===== src/rtl/song_sequencer.sv =====
// Steps the confirmed song's note chart from a 1-cycle-latency ROM while the game is in PLAY.
// It drives the lane notes and scores button hits. Define SONG_SEQUENCER_MISS_COUNT_EN to add the miss_count output.
module song_sequencer #(
  parameter int TICKS_PER_STEP = 6250000,
  parameter int STEP_W         = 6,
  parameter int SCORE_W        = 8
) (
  input  logic               clk,
  input  logic               rst,
  input  logic [1:0]         state,
  input  logic [1:0]         song_confirm,
  input  logic               red_button,
  input  logic               blue_button,
  input  logic               yellow_button,
  output logic               chart_rd,
  output logic [STEP_W+1:0]  chart_addr,
  input  logic [3:0]         chart_data,
  output logic [2:0]         lanes,
  output logic [STEP_W-1:0]  step_idx,
  output logic [SCORE_W-1:0] score,
  output logic               finish,
  output logic               busy
`ifdef SONG_SEQUENCER_MISS_COUNT_EN
  ,
  output logic [SCORE_W-1:0] miss_count
`endif
);
  localparam int                TICK_W    = $clog2(TICKS_PER_STEP);
  localparam logic [TICK_W-1:0] TICK_LAST = TICK_W'(TICKS_PER_STEP - 1);
  localparam logic [1:0]        ST_PLAY   = 2'd2;

  typedef enum logic [2:0] {S_IDLE, S_FETCH, S_WAIT, S_SHOW, S_DONE} fsm_t;

  fsm_t               fsm_q, fsm_d;
  logic [1:0]         song_q, song_d;
  logic [STEP_W-1:0]  step_q, step_d;
  logic [2:0]         lanes_q, lanes_d;
  logic [SCORE_W-1:0] score_q, score_d;
  logic [TICK_W-1:0]  tick_q, tick_d;
  logic [2:0]         hit_q, hit_d;
  logic               finish_q, finish_d;
  logic [2:0]         btn_q;
  logic [2:0]         btn, press, hit_now;
`ifdef SONG_SEQUENCER_MISS_COUNT_EN
  logic [SCORE_W-1:0] miss_q, miss_d;
`endif

  function automatic logic [1:0] popcnt3(input logic [2:0] v);
    return {1'b0, v[0]} + {1'b0, v[1]} + {1'b0, v[2]};
  endfunction

  function automatic logic [SCORE_W-1:0] sat_add(input logic [SCORE_W-1:0] a, input logic [1:0] n);
    logic [SCORE_W:0] s;
    s = {1'b0, a} + (SCORE_W+1)'(n);
    return s[SCORE_W] ? {SCORE_W{1'b1}} : s[SCORE_W-1:0];
  endfunction

  // Lane 0 is red. A press is the first cycle a level is seen high.
  assign btn     = {yellow_button, blue_button, red_button};
  assign press   = btn & ~btn_q;
  assign hit_now = (fsm_q == S_SHOW) ? (press & lanes_q & ~hit_q) : 3'b000;

  always_comb begin
    fsm_d    = fsm_q;
    song_d   = song_q;
    step_d   = step_q;
    lanes_d  = lanes_q;
    score_d  = score_q;
    tick_d   = tick_q;
    hit_d    = hit_q;
    finish_d = 1'b0;
`ifdef SONG_SEQUENCER_MISS_COUNT_EN
    miss_d   = miss_q;
`endif
    if (song_confirm != 2'd0) song_d = song_confirm;
    unique case (fsm_q)
      S_IDLE: begin
        if (state == ST_PLAY && song_q != 2'd0) begin
          step_d  = '0;
          score_d = '0;
`ifdef SONG_SEQUENCER_MISS_COUNT_EN
          miss_d  = '0;
`endif
          fsm_d   = S_FETCH;
        end
      end
      S_FETCH: begin
        if (state != ST_PLAY) begin
          fsm_d   = S_IDLE;
          lanes_d = '0;
        end else begin
          fsm_d = S_WAIT;
        end
      end
      S_WAIT: begin
        if (state != ST_PLAY) begin
          fsm_d   = S_IDLE;
          lanes_d = '0;
        end else if (chart_data[3]) begin
          lanes_d  = '0;
          fsm_d    = S_DONE;
          finish_d = 1'b1;
        end else begin
          lanes_d = chart_data[2:0];
          hit_d   = '0;
          tick_d  = '0;
          fsm_d   = S_SHOW;
        end
      end
      S_SHOW: begin
        // Scoring applies on every SHOW cycle, including the exit cycle.
        score_d = sat_add(score_q, popcnt3(hit_now));
        hit_d   = hit_q | hit_now;
        tick_d  = tick_q + TICK_W'(1);
        if (state != ST_PLAY) begin
          fsm_d   = S_IDLE;
          lanes_d = '0;
        end else if (tick_q == TICK_LAST) begin
          lanes_d = '0;
`ifdef SONG_SEQUENCER_MISS_COUNT_EN
          miss_d  = sat_add(miss_q, popcnt3(lanes_q & ~hit_d));
`endif
          if (step_q == '1) begin
            fsm_d    = S_DONE;
            finish_d = 1'b1;
          end else begin
            step_d = step_q + STEP_W'(1);
            fsm_d  = S_FETCH;
          end
        end
      end
      S_DONE: begin
        song_d = song_confirm;
        fsm_d  = S_IDLE;
      end
      default: fsm_d = S_IDLE;
    endcase
  end

  always_ff @(posedge clk) begin
    if (rst) begin
      fsm_q    <= S_IDLE;
      song_q   <= '0;
      step_q   <= '0;
      lanes_q  <= '0;
      score_q  <= '0;
      tick_q   <= '0;
      hit_q    <= '0;
      finish_q <= 1'b0;
      btn_q    <= '0;
`ifdef SONG_SEQUENCER_MISS_COUNT_EN
      miss_q   <= '0;
`endif
    end else begin
      fsm_q    <= fsm_d;
      song_q   <= song_d;
      step_q   <= step_d;
      lanes_q  <= lanes_d;
      score_q  <= score_d;
      tick_q   <= tick_d;
      hit_q    <= hit_d;
      finish_q <= finish_d;
      btn_q    <= btn;
`ifdef SONG_SEQUENCER_MISS_COUNT_EN
      miss_q   <= miss_d;
`endif
    end
  end

  assign chart_rd   = (fsm_q == S_FETCH);
  assign chart_addr = chart_rd ? {song_q, step_q} : '0;
  assign busy       = (fsm_q == S_FETCH) || (fsm_q == S_WAIT) || (fsm_q == S_SHOW);
  assign lanes      = lanes_q;
  assign step_idx   = step_q;
  assign score      = score_q;
  assign finish     = finish_q;
`ifdef SONG_SEQUENCER_MISS_COUNT_EN
  assign miss_count = miss_q;
`endif

endmodule


===== config.mk =====
export PLATFORM = asap7
export DESIGN_NAME = song_sequencer
export DESIGN_NICKNAME = d
export VERILOG_FILES = /design/src/rtl/song_sequencer.sv
export SDC_FILE = /design/constraint.sdc
export NUM_CORES = 1
export LEC_CHECK = 0
export BUFFER_PORTS_ARGS = -buffer_cell BUFx2_ASAP7_75t_R
export CAP_MARGIN = 20
export CORE_AREA = 1 1 8.4 11.5
export CORNER = TC
export DETAILED_ROUTE_END_ITERATION = 10
export DIE_AREA = 0 0 9.4 12.5
export HOLD_SLACK_MARGIN = 10.0
export PLACE_DENSITY_LB_ADDON = 0.2
export SKIP_LAST_GASP = 1
export SYNTH_ARGS = -nofsm -noshare
export SYNTH_HDL_FRONTEND = slang
export SYNTH_SLANG_ARGS = --single-unit
export TNS_END_PERCENT = 1

===== constraint.sdc =====
# times in ps, capacitances in fF
create_clock -name clk -period 585 [get_ports clk]
set_input_delay 117 -clock clk [delete_from_list [all_inputs] [get_ports clk]]
set_output_delay 117 -clock clk [all_outputs]
set_load 3 [all_outputs]

== Yosys cells after proc, flatten, opt, wreduce, memory -nomap -nowiden ==
Cells that the tools add are included.
Operators by class
  equality and inequality tests: 16
  reduce and logical (&&, ||, !) cells: 15
  muxes and demuxes: 38
  bitwise gates (word level): 6
  add/sub/neg operators: 5
Operators with widths (count)
  2-to-1 mux 23 bit: 2
  one-hot mux 23 bit (2 select lines): 1
  2-to-1 mux 3 bit: 14
  2-to-1 mux 6 bit: 4
  2-to-1 mux 8 bit: 3
  adder 23 x 1 -> 23 bit (second input constant): 1
  == test 23 bit (second input constant): 1
  one-hot mux 8 bit (2 select lines): 1
  inequality test 2 bit (second input constant): 6
  one-hot mux 3 bit (4 select lines): 1
  one-hot mux 6 bit (2 select lines): 1
  nonzero test 2 bit: 5
  adder 8 x 2 -> 9 bit: 1
  AND 3 bit: 3
  one-hot mux 3 bit (3 select lines): 1
  adder 6 x 1 -> 6 bit (second input constant): 1
  == test 3 x 2 -> 1 bit (second input constant): 2
  == test 6 bit (second input constant): 1
  2-to-1 mux 2 bit: 3
  inverter 3 bit: 2
  one-hot mux 3 bit (2 select lines): 1
  AND reduction 3 bit: 2
  2-to-1 mux 1 bit: 5
  AND reduction 5 bit: 1
  14 further kinds: 17
Storage, ports and cells
  input port bits: 13
  register bits: 52
  output and inout port bits: 28

== Longest topological paths before layout ==
Gate-level depths: netlist of run 1.
  depth in word-level cells: 10
  depth in mapped cells: 12
  mapped depth without buffers: 11

== Worst setup path before layout of run 1 ==
Ideal clock, no wire load.
  kind: reg-to-reg
  from: reg fsm_q[1]
  to: reg score_q[7], in the netlist score[7]
  stages on the path, launching flop included: 13
  arrival time: 432.9 ps
  slack: 131.6 ps
  cell sequence: DFFHQNx1 INVx1 AND3x1 BUFx2 NAND2x1 FAx1 NAND2x1 FAx1 INVx1 OR4x1 OR4x1 OA21x2 NOR2x1
Between the ends
  cells in the longest elaborated chain, start to end: 7
  elaborated cells on any way between the ends: 11
  those cells by class: add/sub: 3; eq/ne: 2; mux: 3; reduce/logical: 3
Ends and longest elaborated chain
  start: declaration: RTL line 34  | fsm_t fsm_q, fsm_d;
  start signal: assignment: RTL line 155  | fsm_q <= fsm_d;
  == test 3 x 2 -> 1 bit: RTL line 61, 76
  2-to-1 mux 3 bit: RTL line 61  | assign hit_now = (fsm_q == S_SHOW) ? (press & lanes_q & ~hit_q) : 3'b000;
  adder 1 x 1 -> 2 bit: RTL line 49  | return {1'b0, v[0]} + {1'b0, v[1]} + {1'b0, v[2]};
  adder 2 x 1 -> 2 bit: RTL line 49
  adder 8 x 2 -> 9 bit: RTL line 54  | s = {1'b0, a} + (SCORE_W+1)'(n);
  2-to-1 mux 8 bit: RTL line 55  | return s[SCORE_W] ? {SCORE_W{1'b1}} : s[SCORE_W-1:0];
  one-hot mux 8 bit (2 select lines): RTL line 76  | unique case (fsm_q)
  end signal: assignment: RTL line 159  | score_q <= score_d;
  end: declaration: RTL line 38  | logic [SCORE_W-1:0] score_q, score_d;
Several ways; a longest one is shown, not always the timed one.
A chain may end at the register's enable or synchronous reset.

== Worst setup path after layout of run 1 ==
  from: reg fsm_q[1]
  to: reg score_q[1], in the netlist score[1]
The elaborated chain is that of the path after synthesis.

==> results of run 1 <==
area by class of cell:
type / instances / area [um^2] / share of cell area (%)
multi-input combinational: 239 / 24.3 / 50.7
sequential: 52 / 15.2 / 31.6
timing repair buffer: 43 / 3.18 / 6.62
inverter: 57 / 2.49 / 5.20
tap: 76 / 2.22 / 4.62
clock buffer: 8 / 0.627 / 1.31
kinds of logic after synthesis:
group	count (synthesis)
AND/OR/NAND/NOR	154
AO/OA/AOI/OAI	83
buffers and inverters	75
flip-flops	52
adder cells (fa/ha/maj)	2
state kept, by name, summed over array words and instances (netlist names):
signal / flops
song_q: 2
fsm_q: 3
tick_q: 23
lanes: 3
score: 8
finish: 1
btn_q: 3
step_idx: 6
hit_q: 3
placed cells by master (no fill, tap or decap), drive strengths merged:
cell,Yosys,layout
OR4,11,11
AND2,18,18
NOR2,20,20
OA211,8,8
AOI211,2,2
OAI22,2,2
AND3,15,15
OR5,10,10
AO221,2,2
AND5,6,6
AO32,7,7
FA,2,2
AO21,21,21
OR2,9,9
INV,57,57
AOI21,19,19
NAND2,21,21
OA21,18,18
NAND3,1,1
OR3,29,29
AO31,1,1
OAI21,3,3
NOR3,4,4
DFFHQN,52,52
BUF,18,51
AND4,10,10
power by group through the flow:
stage               Clock [uW]  Combinational (uW)  Sequential [uW]
floorplan                    0                7.44              110
global placement             0                10.3              110
detailed placement           0                10.4              110
CTS                       48.5                10.5              105
global route              51.0                11.0              105
finish                    48.1                10.4              105
per-layer routing:
layer | up-vias | part of all wire, % | track usage (%)
M7 | - | 0 | 0
M5 | 0 | 3.2 | 3.00
M1 | 1334 | - | -
M3 | 172 | 54 | 20.8
M4 | 26 | 8.4 | 2.98
M6 | 0 | 0 | 0
M2 | 1784 | 34 | 16.7
metrics by stage:
stage | hold WS [ps] | util, %
after floorplan | 51.2 | -
after global placement | 53.2 | 62.8
after detailed placement | 53.5 | 62.8
after CTS | 52.5 | 63.7
after global routing | 55.1 | 63.7
final | 52.2 | 63.7
path summary, 6_finish.rpt:
| check | from | endpoint | slack, ps | cells after the start |
|---|---|---|---|---|
| setup reg to reg | fsm_q[1] | score[1] | 121 | 11 |
| setup / recovery | fsm_q[1] | score[1] | 121 | 11 |
| hold / removal | hit_q[2] | hit_q[2] | 52 | 1 |
| hold reg to reg | hit_q[2] | hit_q[2] | 52 | 1 |
critical path, delay by kind of cell (launching register included):
kind | cells | cell delay, ps
adders and majority gates | 2 | 105
buffers and inverters | 2 | 64
DFF | 1 | 74
AOI/OAI and AO/OA | 2 | 47
and+or+nand+nor | 5 | 159
==> flow_summary.yaml, run 1 <==
power_and_ir_drop:
  power_frac_seq_pct: 64.3
  ir_worst_vdd_mv: 1.37
  comb_power_share_pct: 6.4
  power.total_uw: 164
  p_switching_uw: 40.1
  swShare_pct: 24.5
  clkPwrFrac_pct: 29.3
  power.leakage_uw: 0.0436
  power.internal_uw: 124
  powerDensity_mw_per_mm2: 3410
synth:
  ys_top_cells_by_count: "INVx1 (57), DFFHQNx1 (52), OR3x1 (29)"
  synthFlopType: "DFFHQNx1"
  yosys.area_share.simple_pct: 34.0
  syn_avg_cell_area_um2: 0.119
  yosysMostFrequentCell: "INVx1"
  synth_compound_area_share_pct: 21.1
  syn_area_um2: 43.4
  ys_top_cells_by_area: "DFFHQNx1 (35%), OR3x1 (5.8%), INVx1 (5.7%)"
  synth_top_area_share_pct: 35.0
  synth_xor_area_share_pct: 0
  synth_fp_nets: 381
  synth_comb_area_leader: "simple AND/OR/NAND/NOR gates"
  yosysWarnings: 1
  seq_area_frac_synth_pct: 35.0
  synth-adder-area-share_pct: 0.941
  yosysTopAreaCell: "DFFHQNx1"
  async_flop_share_pct: 0
  synth_seq_cells: 52
  syn_inst: 366
  ys_types: 29
sta:
  setup-violations-final: 0
  worstMarginPinSlew_ps: 184
  rsz0062_at_grt: "no"
  fin_ws_ps: 121
  worst_slew_margin_rel_pct: 42.6
  slew_violations: 0
  fmax_mhz: 2160
  period_share_pct: 79.3
  worst_clock_skew_ps: 6.29
  fin_crit_ps: 464
  tns_ps: 0
  finalHoldViolCount: 0
final_layout:
  final_cells: 475
  fin_area_um2: 48.0
  syn2layout_area_growth_pct: 10.6
  drive_gt1_share_pct: 26.6
  diodes: 0
  fill_cells: 425
  final_nets: 413
grt:
  grt_max_degree: 32
  grt_util_all_layers_pct: 9.02
  grt_pass1_wl_um: 1370
  overflow: 0
  grt_pass1_vias: 3234
job:
  drv_cap: 0
clock_network:
  cts_resized: 0
  cts_setup_buffers: 0
  hold_buffers: 0
  cts_made_buffers: 5
  tritoncts: "built"
  clk_path_buf_depth: 2
  path_clk_slew_ps: 44
  clockRootBuffer: "BUFx2"
  htree_levels: 2
  clk_latency_ps: 59
  cts_sinks: 52
critical_path:
  start_kind: "register"
  critPathSlowestCell: "DFFHQNx1"
  crit_chain: "INVx1 -> AND3x1 -> NAND2x1 -> FAx1 -> NAND2x1 -> FAx1 -> INVx1 -> OR5x1 -> AO21x1 -> OA21x2 -> NOR2x1"
  crit_required_ps: 629
  max_stage_delay_ps: 74
  crit_type: "reg2reg"
  critPathMaxFanout: 6
  cp-end-kind: "register"
  critPathArrivalTime_ps: 508
placed_design:
  io_buffers: 40
  gp_congestion: 0.553
  place_area_um2: 47.4
  place_hpwl_um: 611
  placed_cells: 467
  dp_slack_ps: 95.3
routing:
  avgRoutedWirePerCell_um: 1.75
  wl_m4_um: 70
  vias: 3316
  m3_length_um: 450
  routed_wl_um: 831
  drtPass1Iterations: 4
  drt_iter0_markers: 73
  m2_length_um: 283
  antenna_left: 0
  vias_per_cell: 6.98
  route.detailed.drc: 0
floorplanning:
  core_area_um2: 75.3
  initial_utilization_pct: 57.6
  die_h_um: 12.5
  ios: 41
  num_rows: 38
  die_area_um2: 118
  dieWidth_um: 9.40
status:
  outcome: "completed"
min_path:
  hp-class: "reg2reg"
(Power assumes the default switching activity.)
==> inputs of run 2 (changes only) <==
--- a/config.mk
+++ b/config.mk
@@ -7,10 +7,10 @@
 export LEC_CHECK = 0
 export BUFFER_PORTS_ARGS = -buffer_cell BUFx2_ASAP7_75t_R
 export CAP_MARGIN = 20
-export CORE_AREA = 1 1 8.4 11.5
+export CORE_AREA = 1 1 8.8 12.1
 export CORNER = TC
 export DETAILED_ROUTE_END_ITERATION = 10
-export DIE_AREA = 0 0 9.4 12.5
+export DIE_AREA = 0 0 9.8 13.1
 export HOLD_SLACK_MARGIN = 10.0
 export PLACE_DENSITY_LB_ADDON = 0.2
 export SKIP_LAST_GASP = 1
==> constraint.sdc (replaced) <==
# times in ps, capacitances in fF
create_clock -name clk -period 370 [get_ports clk]
set_input_delay 74 -clock clk [delete_from_list [all_inputs] [get_ports clk]]
set_output_delay 74 -clock clk [all_outputs]
set_load 3 [all_outputs]
==> run 2 against run 1 <==
Against the previous run:
- the run now ends with setup timing unresolved
- final area increased by 5.6%
- setup slack got worse by 150 ps
- core utilization decreased by 2.9 points
- die area increased by 9.3%
- non-clock buffer count increased by 24
- critical path type unchanged
- largest cell class unchanged
- largest power group unchanged
- highest routed layer unchanged
==> flow_summary.yaml, run 2 (synthesis results as in run 1) <==
status:
  outcome: "complete, but fails checks"
  violations: "setup timing"
sta:
  setup-violations-final: 14
  worst_slew_margin_rel_pct: 59.2
  rsz0062_at_grt: "yes"
  fin_crit_ps: 394
  fmax_mhz: 2540
  worstMarginPinSlew_ps: 131
  period_share_pct: 106
  slew_violations: 0
  fin_ws_ps: -24.0
  worst_clock_skew_ps: 3.46
  finalHoldViolCount: 0
routing:
  drtPass1Iterations: 4
  avgRoutedWirePerCell_um: 1.74
  routed_wl_um: 874
  route.detailed.drc: 0
  vias_per_cell: 6.74
  vias: 3382
  drt_iter0_markers: 39
  antenna_left: 0
critical_path:
  critPathMaxFanout: 5
  crit_chain: "INVx1 -> AND4x1 -> NAND2x2 -> FAx1 -> BUFx3 -> NAND2x2 -> FAx1 -> INVx1 -> OR5x1 -> BUFx3 -> AO31x2 -> AOI21x1"
  worstSetupStartpoint: "lanes[0]"
  crit_family: "simple AND/OR/NAND/NOR gates"
  critPathSlowestCell: "OR5x1"
  cp-end-kind: "register"
  max_stage_delay_ps: 63
  timing.rr.start: "lanes[0]"
  crit_type: "reg2reg"
  start_kind: "register"
  worst-path-buf-inv: 4
  r2r_cells: 12
  cp_num_cells: 12
  crit_required_ps: 414
  critPathArrivalTime_ps: 438
job:
  drv_cap: 0
final_layout:
  drive_gt1_share_pct: 31.8
  layout_commonest_cell: "INVx1"
  final_cells: 502
  mostFrequentLayoutCells: "INVx1 (56), DFFHQNx1 (52), BUFx2 (41)"
  largest-register: "tick_q"
  final_nets: 437
  diodes: 0
  post-route-util_pct: 60.8
  syn2layout_area_growth_pct: 16.8
  largest_reg_flops: 23
clock_network:
  clockRootBuffer: "BUFx4"
  hold_buffers: 0
  clk_path_buf_depth: 2
  tritoncts: "built"
  path_clk_slew_ps: 27
  cts_made_buffers: 5
  clk_latency_ps: 59
  htree_levels: 2
  cts_sinks: 52
grt:
  overflow: 0
  grt_pass1_wl_um: 1400
  grt_pass1_vias: 3310
  grt_max_degree: 32
  grt_util_all_layers_pct: 8.45
min_path:
  worstHoldStart: "song_confirm[0]"
  hp-class: "in2reg"
  hold_depth: 3
power_and_ir_drop:
  powerDensity_mw_per_mm2: 5400
  ir_worst_vdd_mv: 1.63
  power.leakage_uw: 0.0493
floorplanning:
  num_rows: 40
  initial_utilization_pct: 52.0
  ios: 41
  die_h_um: 13.1
  die_area_um2: 128
  dieWidth_um: 9.80
  core_area_um2: 83.4
placed_design:
  io_buffers: 40
  dp_slack_ps: -47.1
  placed_cells: 492
  place_hpwl_um: 658
  gp_congestion: 0.557
==> run 2: cell types whose count changed in the layout (fill, tap and decap cells not counted), sizes merged <==
cell / change
BUF: +23
==> run 2: per-stage QoR <==
stage	cell area (um^2)	power [uW]	TNS (ps)	hold slack, ps
floorplan	43.6	186	-421	51.2
global placement	49.4	191	-294	65.9
detailed placement	49.4	191	-311	64.5
CTS	50.6	275	-139	31.4
global route	50.7	280	-309	30.8
finish	50.7	274	-130	32.4
==> run 2: cell type report <==
cell class	instances	area, um^2
flip-flops and latches	52	15.2
clock buffers	7	0.787
fillers	484	32.7
inverters	57	2.51
repair buffers	67	5.28
well taps	80	2.33
multi-input cells	239	24.6
==> run 2: worst reg2reg max path, stage by stage (launching register included) <==
cell      delay [ps]
DFFHQNx1          60
INVx1             17
AND4x1            38
NAND2x2           14
FAx1              40
BUFx3             29
NAND2x2           10
FAx1              25
INVx1             28
OR5x1             63
BUFx3             27
AO31x2            18
AOI21x1           11
==> run 2: worst paths after layout <==
path	to	slack, ps
setup / recovery	score[0]	-24
hold / removal	song_q[0]	32
setup reg to reg	score[0]	-24
hold reg to reg	step_idx[5]	64
==> run 2: power by group <==
| part | internal (uW) | total [uW] | switching, uW |
|---|---|---|---|
| sequential | 166 | 167 | 0.717 |
| clock | 38.7 | 89.7 | 51.0 |
| combinational | 6.29 | 17.2 | 10.8 |
| total | 211 | 274 | 62.6 |
==> run 2: repair_timing <==
item	CTS	global route
pin swaps	4	1
gates cloned	0	0
resized for setup	3	0
setup endpoints to repair	14	14
hold endpoints to repair	0	0
setup buffers	2	1
==> run 2: per-layer routing <==
metal	part of all wire, %	vias up	wire length (um)	track usage (%)
M6	0	0	0	0
M1	-	1381	-	-
M7	0	-	0	0
M3	56	144	489	20.6
M2	34	1823	301	15.2
M4	6.2	34	54	2.28
M5	3.2	0	28	2.57
